==> config.mk <==
export PLATFORM = ihp-sg13g2
export DESIGN_NAME = id_ex_pipe
export DESIGN_NICKNAME = d
export VERILOG_FILES = /design/src/rtl/RISCV.sv /design/src/rtl/id_hazard_unit.sv /design/src/rtl/id_ex_pipe.sv
export SDC_FILE = /design/constraint.sdc
export NUM_CORES = 1
export LEC_CHECK = 0
export BUFFER_PORTS_ARGS = -buffer_cell sg13g2_buf_1
export CORE_ASPECT_RATIO = 0.6
export CORE_MARGIN = 25
export CORE_UTILIZATION = 58
export CTS_CLUSTER_DIAMETER = 150
export DETAILED_ROUTE_END_ITERATION = 6
export PLACE_DENSITY = 0.95
export SLEW_MARGIN = 20
export SYNTH_ARGS = -nofsm -noshare
export SYNTH_HDL_FRONTEND = slang
export SYNTH_SLANG_ARGS = --single-unit
==> constraint.sdc <==
create_clock -name clk -period 3.75 [get_ports clk]
set_clock_uncertainty 0.2 [all_clocks]
set_input_delay 0.5625 -clock clk [delete_from_list [all_inputs] [get_ports clk]]
set_output_delay 0.5625 -clock clk [all_outputs]
set_load 0.005 [all_outputs]
==> src/rtl/RISCV.sv <==
// Shared RISC-V core constants: datapath width, register index width,
// x0 index and ALU operation encodings.
package RISCV;

  localparam int XLEN_DEF = 32;
  localparam int REG_W    = 5;
  localparam int ALUOP_WD = 4;

  localparam logic [REG_W-1:0] X0 = '0;

  typedef enum logic [ALUOP_WD-1:0] {
    ALU_ADD  = 4'd0,
    ALU_SUB  = 4'd1,
    ALU_AND  = 4'd2,
    ALU_OR   = 4'd3,
    ALU_XOR  = 4'd4,
    ALU_SLL  = 4'd5,
    ALU_SRL  = 4'd6,
    ALU_SRA  = 4'd7,
    ALU_SLT  = 4'd8,
    ALU_SLTU = 4'd9
  } alu_op_e;

endpackage

==> src/rtl/id_hazard_unit.sv <==
// Load-use hazard detection between the ID instruction and a load in EX.
module id_hazard_unit
  import RISCV::*;
(
  input  logic             id_valid,
  input  logic             id_use_rs1,
  input  logic             id_use_rs2,
  input  logic [REG_W-1:0] id_rs1,
  input  logic [REG_W-1:0] id_rs2,
  input  logic             ex_valid,
  input  logic             ex_mem_read,
  input  logic [REG_W-1:0] ex_rd,
  output logic             hazard
);

  logic hit1;
  logic hit2;

  assign hit1 = id_use_rs1 && (id_rs1 == ex_rd);
  assign hit2 = id_use_rs2 && (id_rs2 == ex_rd);

  assign hazard = id_valid && ex_valid && ex_mem_read
                && (ex_rd != X0) && (hit1 || hit2);

endmodule

==> src/rtl/id_ex_pipe.sv <==
// ID/EX pipeline register with operand select and load-use stall.
// Optional WB_BYPASS_EN forwards the writeback value into the operands.
module id_ex_pipe
  import RISCV::*;
#(
  parameter int XLEN    = XLEN_DEF,
  parameter int ALUOP_W = ALUOP_WD
) (
  input  logic               clk,
  input  logic               reset,
  input  logic               id_valid,
  input  logic [XLEN-1:0]    id_pc,
  input  logic [XLEN-1:0]    id_imm,
  input  logic [REG_W-1:0]   id_rs1,
  input  logic [REG_W-1:0]   id_rs2,
  input  logic [REG_W-1:0]   id_rd,
  input  logic [ALUOP_W-1:0] id_alu_op,
  input  logic               id_use_rs1,
  input  logic               id_use_rs2,
  input  logic               id_mem_read,
  input  logic               id_mem_write,
  input  logic               id_reg_write,
  input  logic [XLEN-1:0]    busA,
  input  logic [XLEN-1:0]    busB,
  input  logic               wb_reg_write,
  input  logic [REG_W-1:0]   wb_rd,
  input  logic [XLEN-1:0]    wb_data,
  input  logic               flush,
  output logic               ex_valid,
  output logic [XLEN-1:0]    ex_pc,
  output logic [XLEN-1:0]    ex_imm,
  output logic [XLEN-1:0]    ex_op_a,
  output logic [XLEN-1:0]    ex_op_b,
  output logic [REG_W-1:0]   ex_rs1,
  output logic [REG_W-1:0]   ex_rs2,
  output logic [REG_W-1:0]   ex_rd,
  output logic [ALUOP_W-1:0] ex_alu_op,
  output logic               ex_mem_read,
  output logic               ex_mem_write,
  output logic               ex_reg_write,
  output logic               stall
);

  logic            hazard;
  logic [XLEN-1:0] op_a;
  logic [XLEN-1:0] op_b;

  id_hazard_unit u_hazard (
    .id_valid    (id_valid),
    .id_use_rs1  (id_use_rs1),
    .id_use_rs2  (id_use_rs2),
    .id_rs1      (id_rs1),
    .id_rs2      (id_rs2),
    .ex_valid    (ex_valid),
    .ex_mem_read (ex_mem_read),
    .ex_rd       (ex_rd),
    .hazard      (hazard)
  );

  assign stall = hazard && !flush && !reset;

`ifdef WB_BYPASS_EN
  logic byp_a;
  logic byp_b;

  assign byp_a = wb_reg_write && (wb_rd != X0) && (wb_rd == id_rs1);
  assign byp_b = wb_reg_write && (wb_rd != X0) && (wb_rd == id_rs2);

  always_comb begin
    op_a = busA;
    op_b = busB;
    if (id_rs1 == X0) op_a = '0;
    else if (byp_a)   op_a = wb_data;
    if (id_rs2 == X0) op_b = '0;
    else if (byp_b)   op_b = wb_data;
  end
`else
  // Writeback dependencies are left to the scheduler in this build.
  logic wb_unused;
  assign wb_unused = ^{wb_reg_write, wb_rd, wb_data};

  always_comb begin
    op_a = busA;
    op_b = busB;
    if (id_rs1 == X0) op_a = '0;
    if (id_rs2 == X0) op_b = '0;
  end
`endif

  always_ff @(posedge clk) begin
    if (reset) begin
      ex_valid     <= 1'b0;
      ex_pc        <= '0;
      ex_imm       <= '0;
      ex_op_a      <= '0;
      ex_op_b      <= '0;
      ex_rs1       <= '0;
      ex_rs2       <= '0;
      ex_rd        <= '0;
      ex_alu_op    <= '0;
      ex_mem_read  <= 1'b0;
      ex_mem_write <= 1'b0;
      ex_reg_write <= 1'b0;
    end else if (flush || hazard) begin
      // Squash or bubble: only the control bits matter.
      ex_valid     <= 1'b0;
      ex_mem_read  <= 1'b0;
      ex_mem_write <= 1'b0;
      ex_reg_write <= 1'b0;
    end else begin
      ex_valid     <= id_valid;
      ex_pc        <= id_pc;
      ex_imm       <= id_imm;
      ex_op_a      <= op_a;
      ex_op_b      <= op_b;
      ex_rs1       <= id_rs1;
      ex_rs2       <= id_rs2;
      ex_rd        <= id_rd;
      ex_alu_op    <= id_alu_op;
      ex_mem_read  <= id_valid && id_mem_read;
      ex_mem_write <= id_valid && id_mem_write;
      ex_reg_write <= id_valid && id_reg_write && (id_rd != X0);
    end
  end

endmodule
==> ihp-sg13g2_excerpts/config.mk <==
# From ihp-sg13g2/config.mk (excerpt)
# A value set with ?= is a default, which the design's own settings replace.
export DONT_USE_CELLS += \
sg13g2_lgcp_1 \
sg13g2_sighold \
sg13g2_slgcp_1 \
sg13g2_dfrbp_2
export CORE_MARGIN ?= 17.5
export PLACE_DENSITY ?= 0.65
export MIN_ROUTING_LAYER    ?= Metal2
export MAX_ROUTING_LAYER    ?= Metal5
==> ihp-sg13g2_excerpts/tech.lef <==
# From ihp-sg13g2/lef/sg13g2_tech.lef (excerpt)
LAYER Metal1
  TYPE ROUTING ;
  DIRECTION HORIZONTAL ;
  PITCH 0.42 ;
  WIDTH 0.16 ;
END Metal1
LAYER Metal2
  TYPE ROUTING ;
  DIRECTION VERTICAL ;
  PITCH 0.48 ;
  WIDTH 0.20 ;
END Metal2
LAYER Metal3
  TYPE ROUTING ;
  DIRECTION HORIZONTAL ;
  PITCH 0.42 ;
  WIDTH 0.20 ;
END Metal3
LAYER Metal4
  TYPE ROUTING ;
  DIRECTION VERTICAL ;
  PITCH 0.48 ;
  WIDTH 0.20 ;
END Metal4
LAYER Metal5
  TYPE ROUTING ;
  DIRECTION HORIZONTAL ;
  PITCH 0.42 ;
  WIDTH 0.20 ;
END Metal5
# From ihp-sg13g2/lef/sg13g2_stdcell.lef (excerpt)
SITE CoreSite
  CLASS CORE ;
  SIZE 0.48 BY 3.78 ;
END CoreSite
==> ihp-sg13g2_excerpts/setRC.tcl <==
# From ihp-sg13g2/setRC.tcl (excerpt)
# Resistance in kohm and capacitance in pF, per um of wire. Final timing uses extracted values instead.
set_layer_rc -layer Metal2 -resistance 2.53519E-03 -capacitance 1.69121E-04
set_layer_rc -layer Metal3 -resistance 1.54329E-03 -capacitance 1.82832E-04
set_layer_rc -layer Metal4 -resistance 6.31424E-04 -capacitance 1.66454E-04
set_layer_rc -layer Metal5 -resistance 6.84051E-04 -capacitance 8.57431E-05
set_wire_rc -signal -resistance 2.07259E-03 -capacitance 1.73072E-04
set_wire_rc -clock -resistance 2.48603E-03 -capacitance 1.44812E-04
==> ihp-sg13g2_excerpts/cells.lib <==
/* An excerpt, not the whole library; the values are those that the flow read. It holds, for a
   selection of cell families, the type with the most total area after synthesis of the first run.
   Some cells of the worst setup path after synthesis of the first run are included. Some of that
   path's arcs have their delay table, with only the index points near the path's slews and loads.
   Of an arc's conditions, only those that set its delay on the path are kept. Everything else is
   left out. */
/* ihp-sg13g2/lib/sg13g2_stdcell_typ_1p20V_25C.lib */
library (sg13g2_stdcell_typ_1p20V_25C) {
  delay_model : table_lookup;
  capacitive_load_unit (1,pf);
  leakage_power_unit : "1pW";
  time_unit : "1ns";
  voltage_unit : "1V";
  nom_temperature : 25;
  nom_voltage : 1.2;
  operating_conditions (sg13g2_stdcell_typ_1p20V_25C) {
    process : 1;
    temperature : 25;
    voltage : 1.2;
  }
  lu_table_template (TIMING_DELAY_7x7ds1) {
    variable_1 : input_net_transition;
    variable_2 : total_output_net_capacitance;
  }
  cell (sg13g2_a22oi_1) {
    area : 10.8486;
    pin (Y) {
      direction : "output";
      function : "!((A1*A2)+(B1*B2))";
      timing () {
        related_pin : "A1";
        timing_sense : negative_unate;
        timing_type : combinational;
        when : "(A2 * B1)";
        cell_fall (TIMING_DELAY_7x7ds1) {
          index_1 ("0.0186, 0.0966");
          index_2 ("0.001, 0.0234");
          values ( \
            "0.0444888, 0.13967", \
            "0.0760862, 0.181709" \
          );
        }
      }
    }
    pin (A1) {
      direction : "input";
      capacitance : 0.00310361;
      rise_capacitance : 0.00308057;
      fall_capacitance : 0.00312665;
    }
    pin (A2) {
      direction : "input";
      capacitance : 0.00309569;
      rise_capacitance : 0.00314706;
      fall_capacitance : 0.00304433;
    }
    pin (B1) {
      direction : "input";
      capacitance : 0.00303787;
      rise_capacitance : 0.00317505;
      fall_capacitance : 0.0029007;
    }
    pin (B2) {
      direction : "input";
      capacitance : 0.00301539;
      rise_capacitance : 0.00307879;
      fall_capacitance : 0.002952;
    }
  }
  cell (sg13g2_buf_1) {
    area : 7.2576;
    cell_leakage_power : 110.317;
    pin (X) {
      direction : "output";
      function : "A";
    }
    pin (A) {
      direction : "input";
      capacitance : 0.00226339;
      rise_capacitance : 0.00229273;
      fall_capacitance : 0.00223405;
    }
  }
  cell (sg13g2_buf_16) {
    area : 45.36;
    pin (X) {
      direction : "output";
      function : "A";
      timing () {
        related_pin : "A";
        timing_sense : positive_unate;
        timing_type : combinational;
        cell_fall (TIMING_DELAY_7x7ds1) {
          index_1 ("0.0186, 0.0966, 0.174");
          index_2 ("0.001, 0.3744, 0.624");
          values ( \
            "0.0631229, 0.12956, 0.165312", \
            "0.100157, 0.167888, 0.203552", \
            "0.124746, 0.194519, 0.230303" \
          );
        }
      }
    }
    pin (A) {
      direction : "input";
      capacitance : 0.0170499;
      rise_capacitance : 0.0173358;
      fall_capacitance : 0.016764;
    }
  }
  cell (sg13g2_buf_8) {
    area : 23.5872;
    pin (X) {
      direction : "output";
      function : "A";
      timing () {
        related_pin : "A";
        timing_sense : positive_unate;
        timing_type : combinational;
        cell_fall (TIMING_DELAY_7x7ds1) {
          index_1 ("0.0186, 0.0966");
          index_2 ("0.001, 0.1872, 0.312");
          values ( \
            "0.0630408, 0.128584, 0.164302", \
            "0.100198, 0.166951, 0.202729" \
          );
        }
      }
    }
    pin (A) {
      direction : "input";
      capacitance : 0.00856578;
      rise_capacitance : 0.00870885;
      fall_capacitance : 0.00842272;
    }
  }
  cell (sg13g2_dfrbpq_1) {
    area : 48.9888;
    cell_leakage_power : 510.516;
    pin (Q) {
      direction : "output";
      function : "IQ";
    }
    pin (CLK) {
      direction : "input";
      capacitance : 0.00276968;
      rise_capacitance : 0.00296935;
      fall_capacitance : 0.00253673;
    }
    pin (D) {
      direction : "input";
      capacitance : 0.00141962;
      rise_capacitance : 0.00140953;
      fall_capacitance : 0.00142972;
    }
    pin (RESET_B) {
      direction : "input";
      capacitance : 0.00508666;
      rise_capacitance : 0.00509659;
      fall_capacitance : 0.00507838;
    }
    ff (IQ,IQN) {
      clear : "RESET_B'";
      clocked_on : "CLK";
      next_state : "D";
    }
  }
  cell (sg13g2_mux2_1) {
    area : 18.144;
    cell_leakage_power : 246.339;
    pin (X) {
      direction : "output";
      function : "(!S*A0)+(S*A1)";
    }
    pin (A0) {
      direction : "input";
      capacitance : 0.00278055;
      rise_capacitance : 0.00282301;
      fall_capacitance : 0.00273808;
    }
    pin (A1) {
      direction : "input";
      capacitance : 0.00288461;
      rise_capacitance : 0.0029269;
      fall_capacitance : 0.00284232;
    }
    pin (S) {
      direction : "input";
      capacitance : 0.00505031;
      rise_capacitance : 0.00509659;
      fall_capacitance : 0.00500403;
    }
  }
  cell (sg13g2_nand3_1) {
    area : 9.072;
    cell_leakage_power : 87.1848;
    pin (Y) {
      direction : "output";
      function : "!(A*B*C)";
    }
    pin (A) {
      direction : "input";
      capacitance : 0.00287977;
      rise_capacitance : 0.00291574;
      fall_capacitance : 0.0028438;
    }
    pin (B) {
      direction : "input";
      capacitance : 0.00300949;
      rise_capacitance : 0.00311491;
      fall_capacitance : 0.00290407;
    }
    pin (C) {
      direction : "input";
      capacitance : 0.00297917;
      rise_capacitance : 0.00310025;
      fall_capacitance : 0.00285809;
    }
  }
  cell (sg13g2_nor2_1) {
    area : 7.2576;
    cell_leakage_power : 82.9235;
    pin (Y) {
      direction : "output";
      function : "!(A+B)";
    }
    pin (A) {
      direction : "input";
      capacitance : 0.00304068;
      rise_capacitance : 0.00301218;
      fall_capacitance : 0.00306918;
    }
    pin (B) {
      direction : "input";
      capacitance : 0.00291906;
      rise_capacitance : 0.00299277;
      fall_capacitance : 0.00284534;
    }
  }
  cell (sg13g2_nor4_1) {
    area : 10.8864;
    pin (Y) {
      direction : "output";
      function : "!(A+B+C+D)";
      timing () {
        related_pin : "C";
        timing_sense : negative_unate;
        timing_type : combinational;
        cell_rise (TIMING_DELAY_7x7ds1) {
          index_1 ("0.0186, 0.0966");
          index_2 ("0.001, 0.0234");
          values ( \
            "0.0976314, 0.364548", \
            "0.121566, 0.390387" \
          );
        }
      }
    }
    pin (A) {
      direction : "input";
      capacitance : 0.00298675;
      rise_capacitance : 0.0029524;
      fall_capacitance : 0.00302109;
    }
    pin (B) {
      direction : "input";
      capacitance : 0.003003;
      rise_capacitance : 0.00299387;
      fall_capacitance : 0.00301212;
    }
    pin (C) {
      direction : "input";
      capacitance : 0.00297233;
      rise_capacitance : 0.00298617;
      fall_capacitance : 0.00295848;
    }
    pin (D) {
      direction : "input";
      capacitance : 0.00283259;
      rise_capacitance : 0.00292446;
      fall_capacitance : 0.00274073;
    }
  }
  cell (sg13g2_nor4_2) {
    area : 21.7728;
    pin (Y) {
      direction : "output";
      function : "!(A+B+C+D)";
      timing () {
        related_pin : "A";
        timing_sense : negative_unate;
        timing_type : combinational;
        cell_rise (TIMING_DELAY_7x7ds1) {
          index_1 ("0.0186, 0.0966, 0.174");
          index_2 ("0.001, 0.0468");
          values ( \
            "0.111204, 0.386114", \
            "0.13666, 0.41212", \
            "0.153314, 0.431654" \
          );
        }
      }
    }
    pin (A) {
      direction : "input";
      capacitance : 0.00575888;
      rise_capacitance : 0.00569235;
      fall_capacitance : 0.0058254;
    }
    pin (B) {
      direction : "input";
      capacitance : 0.00571716;
      rise_capacitance : 0.00569981;
      fall_capacitance : 0.0057345;
    }
    pin (C) {
      direction : "input";
      capacitance : 0.00567206;
      rise_capacitance : 0.00570015;
      fall_capacitance : 0.00564397;
    }
    pin (D) {
      direction : "input";
      capacitance : 0.00553397;
      rise_capacitance : 0.00571868;
      fall_capacitance : 0.00534926;
    }
  }
  cell (sg13g2_xor2_1) {
    area : 14.5152;
    pin (X) {
      direction : "output";
      function : "(A^B)";
      timing () {
        related_pin : "B";
        timing_sense : positive_unate;
        timing_type : combinational;
        when : "!A";
        cell_fall (TIMING_DELAY_7x7ds1) {
          index_1 ("0.0186, 0.0966, 0.174");
          index_2 ("0.001, 0.0234");
          values ( \
            "0.0809645, 0.141876", \
            "0.112178, 0.174534", \
            "0.133433, 0.197358" \
          );
        }
      }
    }
    pin (A) {
      direction : "input";
      capacitance : 0.00574527;
      rise_capacitance : 0.00581365;
      fall_capacitance : 0.00567688;
    }
    pin (B) {
      direction : "input";
      capacitance : 0.00513561;
      rise_capacitance : 0.00521677;
      fall_capacitance : 0.00505445;
    }
  }
}
The excerpt's cells in the synthesized netlist of the first run
Cells by type: dfrbpq_1 (number 151, total area 7397.3 sq um); nand3_1 (number 291, total area 2640.0 sq um); mux2_1 (number 79, total area 1433.4 sq um); buf_1 (number 91, total area 660.4 sq um); nor2_1 (number 83, total area 602.4 sq um); buf_8 (number 8, total area 188.7 sq um); xor2_1 (number 8, total area 116.1 sq um); buf_16 (number 1, total area 45.4 sq um); nor4_2 (number 2, total area 43.5 sq um); nor4_1 (number 3, total area 32.7 sq um); a22oi_1 (number 1, total area 10.8 sq um); types not in the excerpt (17) (number 520, total area 5822.4 sq um); all cells (number 1238, total area 18993.1 sq um).

Cell delays on the worst setup path before layout of the first run
Ideal clock, no wire load.

Path kind: input to output. Input arrival: 0.5625 ns.

Arc by arc: xor2_1 (pins B -> X, edge in and out fall -> fall, slew at the input 0.0000 ns, output load 0.0058 pF, arc delay 0.0866 ns); nor4_2 (pins A -> Y, edge in and out fall -> rise, slew at the input 0.0560 ns, output load 0.0031 pF, arc delay 0.1359 ns); a22oi_1 (pins A1 -> Y, edge in and out rise -> fall, slew at the input 0.0917 ns, output load 0.0084 pF, arc delay 0.1089 ns); buf_8 (pins A -> X, edge in and out fall -> fall, slew at the input 0.0841 ns, output load 0.0584 pF, arc delay 0.1148 ns); buf_16 (pins A -> X, edge in and out fall -> fall, slew at the input 0.0390 ns, output load 0.0336 pF, arc delay 0.0786 ns); buf_4 (pins A -> X, edge in and out fall -> fall, slew at the input 0.0229 ns, output load 0.0289 pF, arc delay 0.0839 ns); nor4_1 (pins C -> Y, edge in and out fall -> rise, slew at the input 0.0368 ns, output load 0.0050 pF, arc delay 0.1510 ns).

Arrival: 1.3221 ns. Required time: 2.9875 ns. Setup slack: 1.6654 ns.

==> reports/metrics.cfg, run 1 <==
[cts]
ctsHoldBuffers=0
cts_resized=0
cts_buffer_depth=3
cts_buffers=49
clk_pin_slew_ns=0.03
cts_tree=built
cts_root_buffer=buf_8
clock_sink_count=151
clock_latency_ns=0.37
cts_setup_buffers=0
ctsHtreeMaxLevel=5

[placed_design]
numPortBuffers=307
globalplace.congestion=0.597
dp_hpwl_um=42500
place_area_mm2=0.0223

[timing]
fin_crit_ns=2.39
tightest_slew_ns=0.517
relSlewSlack_pct=79.4
fmax_mhz=419
fin_crit_sh_pct=63.6
fanout_violations=1
fin_tns_setup_ns=0
slew_violations=0
finalHoldViolCount=0
rsz0062_at_grt=false
setup_violations=0

[setup_path]
r2r-end=ex_op_a[26]$_SDFFE_PP0N_
cp-start-kind=register
endpoint_kind=output port
crit_type=register to output port
regToRegSetupSlack_ns=1.39
arrival_ns=1.62
required_ns=2.99
critPathMaxFanout=8
reg2reg_from=ex_rd[4]$_SDFFE_PP0N_
r2r_cells=9

[grt]
antenna_found_initial=0
grt_max_degree=17
overflow=0
first_global_vias=11500
metal4_usage_pct=0.718
grt_use_metal3_pct=18.9
top_usage_layer=Metal2
track_usage_pct=13.0
grt_pass1_wl_um=83200
gr-usage-metal2_pct=34.3

[layout]
drive_gt1_share_pct=3.31
finalNetCount=2002
stdcell_area_mm2=0.0239
antenna_cells=0
area_growth_pct=25.7
nFillCells=1313
final_util_pct=75.3

[synthesis]
synthXorXnorAreaFrac_pct=0.764
synth_comb_area_leader=simple AND/OR/NAND/NOR gates
synth_cells=1238
yosysUniqueCellTypes=28
synth.area.top_cells=dfrbpq_1 39%, nand3_1 14%, nand4_1 11%
synth_top_area_cell=dfrbpq_1
ys_seq_area_share_pct=38.9
synthMuxAreaShare_pct=7.55
synth_top_area_share_pct=38.9
ys.flop_type=dfrbpq_1
synth-compound-area-share_pct=0.267
synthSimpleGateAreaFrac_pct=43.5
ys_seq_elements=151
synth_area_mm2=0.0190
ys.warnings.count=1
syn_avg_cell_area_um2=15.3

[run_status]
status=finished with violations
violations=max-fanout violations

[floorplanning]
initial_core_util_pct=60.0
die_x_um=284
io-pin-count=346
die_area_mm2=0.0539
core_mm2=0.0317
n_tap_cell=0
fp.dieH_um=190
core.rowCount=36

[job]
maxCapViolations=0

[min_path]
hold_start=ex_imm[15]$_SDFFE_PP0N_
min_path_cells=2
min_to=ex_imm[15]$_SDFFE_PP0N_
hold_path_class=register to register

[power]
vdd_drop_max_mv=3.13
p_leak_nw=659
p_per_area_mw_per_mm2=201

[detailed_routing]
ant_nets=0
wl_um=55500
firstDrtPassIters=5
wl_per_cell_um=30.6
drtIter0Drc=1358
vias_per_cell=6.71
drc_errors=0
via_count=12200

synth_stat cells, types with 2 or more instances:
| library cell | count |
|---|---|
| nand3_1 | 291 |
| dfrbpq_1 | 151 |
| xnor2_1 | 2 |
| buf_4 | 36 |
| o21ai_1 | 2 |
| xor2_1 | 8 |
| nor2_1 | 83 |
| nor4_1 | 3 |
| and2_1 | 3 |
| or2_1 | 64 |
| buf_8 | 8 |
| inv_1 | 12 |
| nand2_1 | 8 |
| buf_2 | 23 |
| nor3_1 | 5 |
| nand2b_1 | 2 |
| mux2_1 | 79 |
| or4_1 | 4 |
| nor4_2 | 2 |
| nand4_1 | 197 |
| buf_1 | 91 |
| nand3b_1 | 158 |
report_power, final:
| group | internal [mW] | switching, mW |
|---|---|---|
| logic | 0.211 | 0.291 |
| clock network | 1.27 | 0.598 |
| registers | 2.35 | 0.0817 |
metal layers:
layer / wire [um] / up-vias
Metal5: 106 / -
Metal4: 4360 / 19
Metal3: 22500 / 830
Metal2: 28500 / 5643
Metal1: - / 5690
metrics by stage:
stage	total power [mW]	hold slack [ns]	setup slack (ns)	instances
6_report	4.81	0.133	1.36	1815
5_1_grt	4.96	0.123	1.24	1815
4_1_cts	4.81	0.115	1.38	1815
3_5_place_dp	2.93	0.127	1.10	1757
3_3_place_gp	2.90	0.117	1.17	1757
2_1_floorplan	2.71	0.116	1.67	1388
cells by family after synthesis:
group                     count (synthesis)
and+or+nand+nor                         821
buffers and inverters                   171
DFF                                     151
muxes                                    79
xor gates and xnor gates                 10
AOI/OAI and AO/OA                         5
other                                     1
sequential cells by signal, summed over array words and instances, names as in the netlist, 4 cells and up:
register,cells
ex_imm,32
ex_op_a,32
ex_op_b,32
ex_pc,32
ex_rd,5
ex_rs1,5
ex_rs2,5
ex_alu_op,4
final cells by class:
type                    count  area [um^2]  area share (%)
flip-flops and latches    151         7400            31.0
clock inverters             9         49.0           0.205
tie cells                 151         1100            4.59
multi-input cells         915         9900            41.5
clock buffers              49         1500            6.30
inverters                  12         65.3           0.274
repair buffers            528         3860            16.2
worst max path at each step:
stage / from / depth (start not counted) / to
2_1_floorplan: id_rs2[2] / 7 / stall
3_3_place_gp: id_rs1[4] / 10 / ex_op_a[26]$_SDFFE_PP0N_
3_5_place_dp: id_rs1[2] / 10 / ex_op_b[16]$_SDFFE_PP0N_
4_1_cts: ex_rd[4]$_SDFFE_PP0N_ / 5 / stall
5_1_grt: ex_rd[4]$_SDFFE_PP0N_ / 9 / ex_op_b[16]$_SDFFE_PP0N_
6_report: ex_rd[4]$_SDFFE_PP0N_ / 5 / stall
placed cells by master, fill, tap and decap left out:
master,n
a21o_1,1
a21oi_1,1
a22oi_1,1
and2_1,3
buf_1,520
buf_16,16
buf_2,7
buf_8,34
dfrbpq_1,151
inv_1,21
mux2_1,79
nand2_1,8
nand2b_1,2
nand3_1,291
nand3b_1,158
nand4_1,197
nor2_1,83
nor2_2,1
nor3_1,5
nor4_1,3
nor4_2,2
o21ai_1,2
or2_1,64
or4_1,4
tiehi,151
xnor2_1,2
xor2_1,8
worst max-delay path: stages (launching register included):
cell      delay [ns]
dfrbpq_1        0.27
xor2_1          0.13
nor4_2          0.16
a22oi_1         0.34
nor4_1          0.19
buf_1           0.17
No activity file was read; power rests on OpenSTA's default activity.
==> inputs of run 2 (changes only) <==
- ABC_AREA: unset -> 1
- CORE_UTILIZATION: 58 -> 52
- PLACE_DENSITY: 0.95 -> 0.92
- clock period: 3.75 -> 2.3 ns (I/O delays scaled with it)
==> run 2 against run 1 <==
Net effect:
- the flow still finishes with violations (max-fanout violations)
- final cell count fell by 13%
- routed wire length fell by 25%
- sequential power rose by 56%
==> reports/metrics.cfg, run 2 <==
[run_status]
status=finished with violations
violations=max-fanout violations

[floorplanning]
initial_core_util_pct=53.2  ; -6.8 points
core_mm2=0.0296  ; -6.6%
die_x_um=275  ; -3.2%
n_tap_cell=0  ; unchanged
core.rowCount=35  ; -2.8%
die_area_mm2=0.0507  ; -5.9%
fp.dieH_um=185  ; -2.8%
io-pin-count=346  ; unchanged

[layout]
final_common_cell=buf_1
area_growth_pct=29.5
drive_gt1_share_pct=12.8  ; +9.4 points
layout_common_cells=408 x buf_1, 229 x nand2_1, 152 x nand3_1
finalNetCount=1763  ; -12%
nFillCells=1375  ; +4.7%
antenna_cells=0  ; unchanged
final_cells=1576  ; -13%

[placed_design]
dp_hpwl_um=33700  ; -21%
numPortBuffers=307  ; unchanged
dp.cells=1515  ; -14%
globalplace.congestion=0.596  ; about the same
dp_slack_ns=0.310  ; -0.794 ns

[timing]
whs_ns=0.0369  ; -0.0959 ns
fin_crit_sh_pct=82.3
relSlewSlack_pct=83.6  ; +4.2 points
fanout_violations=1  ; unchanged
finalHoldViolCount=0  ; unchanged
fin_crit_ns=1.89
slew_violations=0  ; unchanged
fmax_mhz=528
fin_tns_setup_ns=0  ; unchanged
tightest_slew_ns=0.412  ; -0.105 ns
setup_slack_ns=0.407  ; -0.956 ns
rsz0062_at_grt=false
setup_violations=0  ; unchanged

[grt]
top_usage_layer=Metal2
gr-usage-metal2_pct=26.0  ; -8.3 points
grt_pass1_wl_um=61500  ; -26%
overflow=0  ; unchanged
metal4_usage_pct=0.146  ; -0.57 points
grt_use_metal3_pct=17.1  ; -1.8 points
first_global_vias=8423  ; -27%
antenna_found_initial=0  ; unchanged
grt_max_degree=17  ; unchanged
track_usage_pct=10.6  ; -2.5 points

[cts]
cts_buffer_depth=3  ; unchanged
cts_tree=built
clock_latency_ns=0.36  ; about the same
clk_pin_slew_ns=0.02  ; about the same
ctsHtreeMaxLevel=5  ; unchanged
cts_resized=0  ; unchanged
cts_root_buffer=buf_8
clock_sink_count=151  ; unchanged
cts_buffers=49  ; unchanged

[setup_path]
cp-start-kind=register
arrival_ns=1.35  ; -0.27 ns
crit_type=register to output port
cp_slowest_cell=dfrbpq_1
critical-path-max-stage-delay_ns=0.25  ; -0.09 ns
critPathMaxFanout=6  ; -2
worstPathCellList=inv_2 > nand2_1 > nand2_1 > nor2_1 > nand3_1 > nand2_1 > nand2_2 > nor3_1 > buf_1
cpMostUsedCell=nand2_1
endpoint_kind=output port
required_ns=1.75  ; -1.24 ns

[job]
maxCapViolations=0  ; unchanged

[detailed_routing]
firstDrtPassIters=5  ; unchanged
vias_per_cell=5.10  ; -24%
wl_per_cell_um=26.3  ; -14%
ant_nets=0  ; unchanged
wl_um=41500  ; -25%
drc_errors=0  ; unchanged
via_count=8041  ; -34%
drtIter0Drc=584  ; -57%

[min_path]
hold_path_class=input pin to register

[synthesis]
ys_seq_area_share_pct=47.0  ; +8.1 points
syn_avg_cell_area_um2=15.6  ; +1.4%
synth.area.top_cells=dfrbpq_1 47%, nand2b_2 12%, nand2_1 11%
synthTopCellsByCount=229 x nand2_1, 152 x nand3_1, 151 x dfrbpq_1, 150 x nor2b_1, 127 x nand2b_2
synth_area_mm2=0.0157  ; -17%
synth_cells=1012  ; -18%
ys_seq_elements=151  ; unchanged
ys.flop_type=dfrbpq_1
ys.warnings.count=1  ; unchanged
synth_top_area_share_pct=47.0  ; +8.1 points
yosysMostFrequentCell=nand2_1
yosysUniqueCellTypes=21  ; -25%
synth_top_area_cell=dfrbpq_1

[power]
p_leak_nw=724  ; +9.7%
p_per_area_mw_per_mm2=371  ; +84%
vdd_drop_max_mv=16.2  ; +420%

run 2: repair_timing:
| item | 4_1_cts | 5_1_grt |
|---|---|---|
| hold endpoints to repair | 3 | 0 |
| hold buffers | 3 | 0 |
| setup buffers | 0 | 0 |
run 2: layer usage:
metal,wire (um),vias to the layer above
Metal5,4,-
Metal2,21800,3635
Metal3,18500,214
Metal1,-,4190
Metal4,1200,2
run 2: stage by stage:
stage	area (um^2)	total power, mW	utilization (%)
CTS	20400	7.58	68.9
global route	20400	7.81	68.9
floorplan	16800	4.30	-
global placement	18800	4.52	63.5
finish	20400	7.57	68.9
detailed placement	18800	4.55	63.5
run 2: power breakdown:
group          internal, mW  switching, mW
sequential             3.74         0.0586
combinational         0.382          0.362
clock                  2.07          0.952
run 2: worst max-delay path, delay by kind of cell, from the launching register on:
kind / cells / cell delay, ns
buffers and inverters: 2 / 0.19
flip-flops: 1 / 0.25
AND/OR/NAND/NOR: 7 / 0.56
run 2: cell families (layout without fill, tap and decap cells):
family,Yosys count,in the layout,synth area share [%]
other,1,151,0.0461
buffers and inverters,162,576,10.8
xor gates and xnor gates,5,5,0.461
DFF,151,151,47.0
AOI/OAI and AO/OA,2,2,0.115
and+or+nand+nor,691,691,41.5
run 2: worst paths after layout:
path              depth (start not counted)  slack [ns]                       to              startpoint
setup / recovery                          9        0.41                    stall   ex_rd[2]$_SDFFE_PP0N_
hold / removal                            5        0.04  ex_imm[17]$_SDFFE_PP0N_              id_imm[17]
setup reg to reg                         11        0.48   ex_pc[18]$_SDFFE_PP0N_   ex_rd[4]$_SDFFE_PP0N_
hold reg to reg                           2        0.15   ex_rs2[4]$_SDFFE_PP0N_  ex_rs2[4]$_SDFFE_PP0N_
run 2: cell type report:
class	instances	area, um^2	share of cell area (%)
tie	151	1100	5.38
multi-input combinational	698	6630	32.5
timing repair buffer	429	3220	15.8
clock buffer	49	1500	7.38
inverter	89	494	2.42
sequential	151	7400	36.3
clock inverter	9	49.0	0.240
==> inputs of run 3 (changes only) <==
- CORE_UTILIZATION: 52 -> 47
- PLACE_DENSITY: 0.92 -> 0.88
- clock period: 2.3 -> 1.6 ns (I/O delays scaled with it)
==> run 3 against run 2 <==
Net effect:
- the run ends with max-fanout violations, negative setup slack unresolved
- first-iteration DRC count grew 62%
- critical endpoint unchanged
- sequential power grew 44%
- count of clock-buffer cells in the layout is the same
- critical path type unchanged
- sequential share of layout area shrank 7.6 points
- critical path depth is the same
- register-to-register slack lost 0.65 ns
- largest power group unchanged
==> reports/metrics.cfg, run 3 (synthesized netlist as in run 2, its figures left out) <==
[run_status]
status=finished with violations
violations=max-fanout violations, negative setup slack

[cts]
cts_buffers=49  ; unchanged
clk_pin_slew_ns=0.03  ; about the same
ctsHtreeMaxLevel=5  ; unchanged
cts_root_buffer=buf_8
cts_buffer_depth=3  ; unchanged
clock_latency_ns=0.37  ; about the same
cts_tree=built
clock_sink_count=151  ; unchanged

[setup_path]
cp-start-kind=register
arrival_ns=1.34  ; about the same
critical-path-max-stage-delay_ns=0.22  ; -0.03 ns
worstPathCellList=nand2_1 > nand2_1 > nor2_2 > nand3_1 > nand2_2 > nand2_2 > buf_8 > nor3_2 > buf_2
endpoint_kind=output port
crit_type=register to output port
critPathMaxFanout=5  ; -1
required_ns=1.16  ; -0.59 ns
regToRegSetupSlack_ns=-0.17  ; -0.65 ns
cp_slowest_cell=dfrbpq_2

[floorplanning]
core_mm2=0.0330  ; +11%
io-pin-count=346  ; unchanged
fp.dieH_um=192  ; +3.8%
core.rowCount=37  ; +5.7%
die_area_mm2=0.0549  ; +8.2%
initial_core_util_pct=47.7  ; -5.4 points
n_tap_cell=0  ; unchanged
die_x_um=286  ; +4.2%

[layout]
final_util_pct=78.3  ; +9.4 points
final_common_cell=buf_1
finalNetCount=1972  ; +12%
final_cells=1785  ; +13%
nFillCells=1104  ; -20%
antenna_cells=0  ; unchanged
drive_gt1_share_pct=21.1  ; +8.4 points
area_growth_pct=64.1
layout_common_cells=378 x buf_1, 220 x nand2_1, 152 x nand3_1

[power]
design_power_total_mw=11.6  ; +53%
vdd_drop_max_mv=15.0  ; -7.4%
p_leak_nw=762  ; +5.3%
p_per_area_mw_per_mm2=449  ; +21%

[timing]
setup_violations=149  ; +149
whs_ns=0.0271  ; -0.00977 ns
slew_violations=0  ; unchanged
finalHoldViolCount=0  ; unchanged
relSlewSlack_pct=83.6  ; about the same
fin_crit_ns=1.78
fmax_mhz=563
fanout_violations=1  ; unchanged
rsz0062_at_grt=true
setup_slack_ns=-0.177  ; -0.584 ns
fin_crit_sh_pct=111
tightest_slew_ns=0.410  ; -0.00138 ns

[detailed_routing]
wl_um=57700  ; +39%
via_count=10000  ; +25%
firstDrtPassIters=5  ; unchanged
drtIter0Drc=948  ; +62%
ant_nets=0  ; unchanged
vias_per_cell=5.63  ; +10%
wl_per_cell_um=32.3  ; +23%
drc_errors=0  ; unchanged

[placed_design]
globalplace.congestion=0.624  ; +4.6%
dp_hpwl_um=33300  ; -1.4%
dp.cells=1539  ; +1.6%
numPortBuffers=307  ; unchanged

[job]
maxCapViolations=0  ; unchanged

[grt]
grt_pass1_wl_um=71400  ; +16%
first_global_vias=9324  ; +11%
antenna_found_initial=0  ; unchanged
overflow=0  ; unchanged
track_usage_pct=11.5  ; +0.97 points
grt_max_degree=17  ; unchanged

[min_path]
hold_path_class=input pin to register

==> run 3: cell count changes in the layout (fill, tap and decap cells not counted), moves of 9 or more <==
cell | previous run | this run
buf_1 | 408 | 378
buf_16 | 16 | 62
buf_2 | 13 | 29
buf_8 | 35 | 67
dlygate4sd3_1 | 3 | 146
nand2_1 | 229 | 220
nand2_2 | 2 | 11
nor2b_1 | 150 | 91
nor2b_2 | 0 | 59
==> run 3: final timing paths <==
check / from / to / depth (start not counted)
max: ex_rd[3]$_SDFFE_PP0N_ / stall / 9
min: busB[11] / ex_op_b[11]$_SDFFE_PP0N_ / 5
max reg2reg: ex_rd[0]$_SDFFE_PP0N_ / ex_imm[31]$_SDFFE_PP0N_ / 13
min reg2reg: ex_pc[11]$_SDFFE_PP0N_ / ex_pc[11]$_SDFFE_PP0N_ / 2
==> run 3: per-layer routing <==
| metal | global-route usage, % | routed length (um) | share of wire [%] |
|---|---|---|---|
| Metal2 | 29.2 | 30000 | 52 |
| Metal3 | 17.4 | 22500 | 39 |
| Metal5 | 0 | 134 | 0.23 |
| Metal4 | 0.941 | 5070 | 8.8 |
==> run 3: power breakdown <==
part	switching [mW]	internal, mW
combinational	0.705	0.971
clock	1.45	2.98
sequential	0.0973	5.38
total	2.25	9.34
==> run 3: critical path: cells and delay by family, from the launching register on <==
kind | cells | cell delay [ns]
simple gates | 7 | 0.55
flops | 1 | 0.22
buf+inv | 2 | 0.21
==> run 3: layout make-up <==
cell class | count | area, um^2 | share of cell area, %
flip-flops and latches | 151 | 7410 | 28.7
repair buffers | 638 | 8350 | 32.3
multi-input cells | 698 | 6910 | 26.8
tie cells | 151 | 1100 | 4.24
inverters | 89 | 504 | 1.95
clock inverters | 9 | 49.0 | 0.190
clock buffers | 49 | 1500 | 5.83
==> run 3: timing repair <==
| item | 4_1_cts | 5_1_grt |
|---|---|---|
| gates resized for setup | 21 | 208 |
| endpoints found under the setup margin | 11 | 152 |
| endpoints found under the hold margin | 145 | 0 |
| hold buffers | 146 | 0 |
| pin swaps | 5 | 10 |
| setup buffers | 8 | 34 |
==> run 3: per-stage QoR <==
| stage | setup TNS [ns] | instance area, um^2 | setup WS, ns |
|---|---|---|---|
| 2_1_floorplan | 0 | 16800 | 0.269 |
| 3_3_place_gp | -0.237 | 19500 | -0.0225 |
| 3_5_place_dp | -4.57 | 19500 | -0.120 |
| 4_1_cts | -2.82 | 23600 | -0.132 |
| 5_1_grt | -27.60 | 25800 | -0.279 |
| 6_report | -12.90 | 25800 | -0.177 |
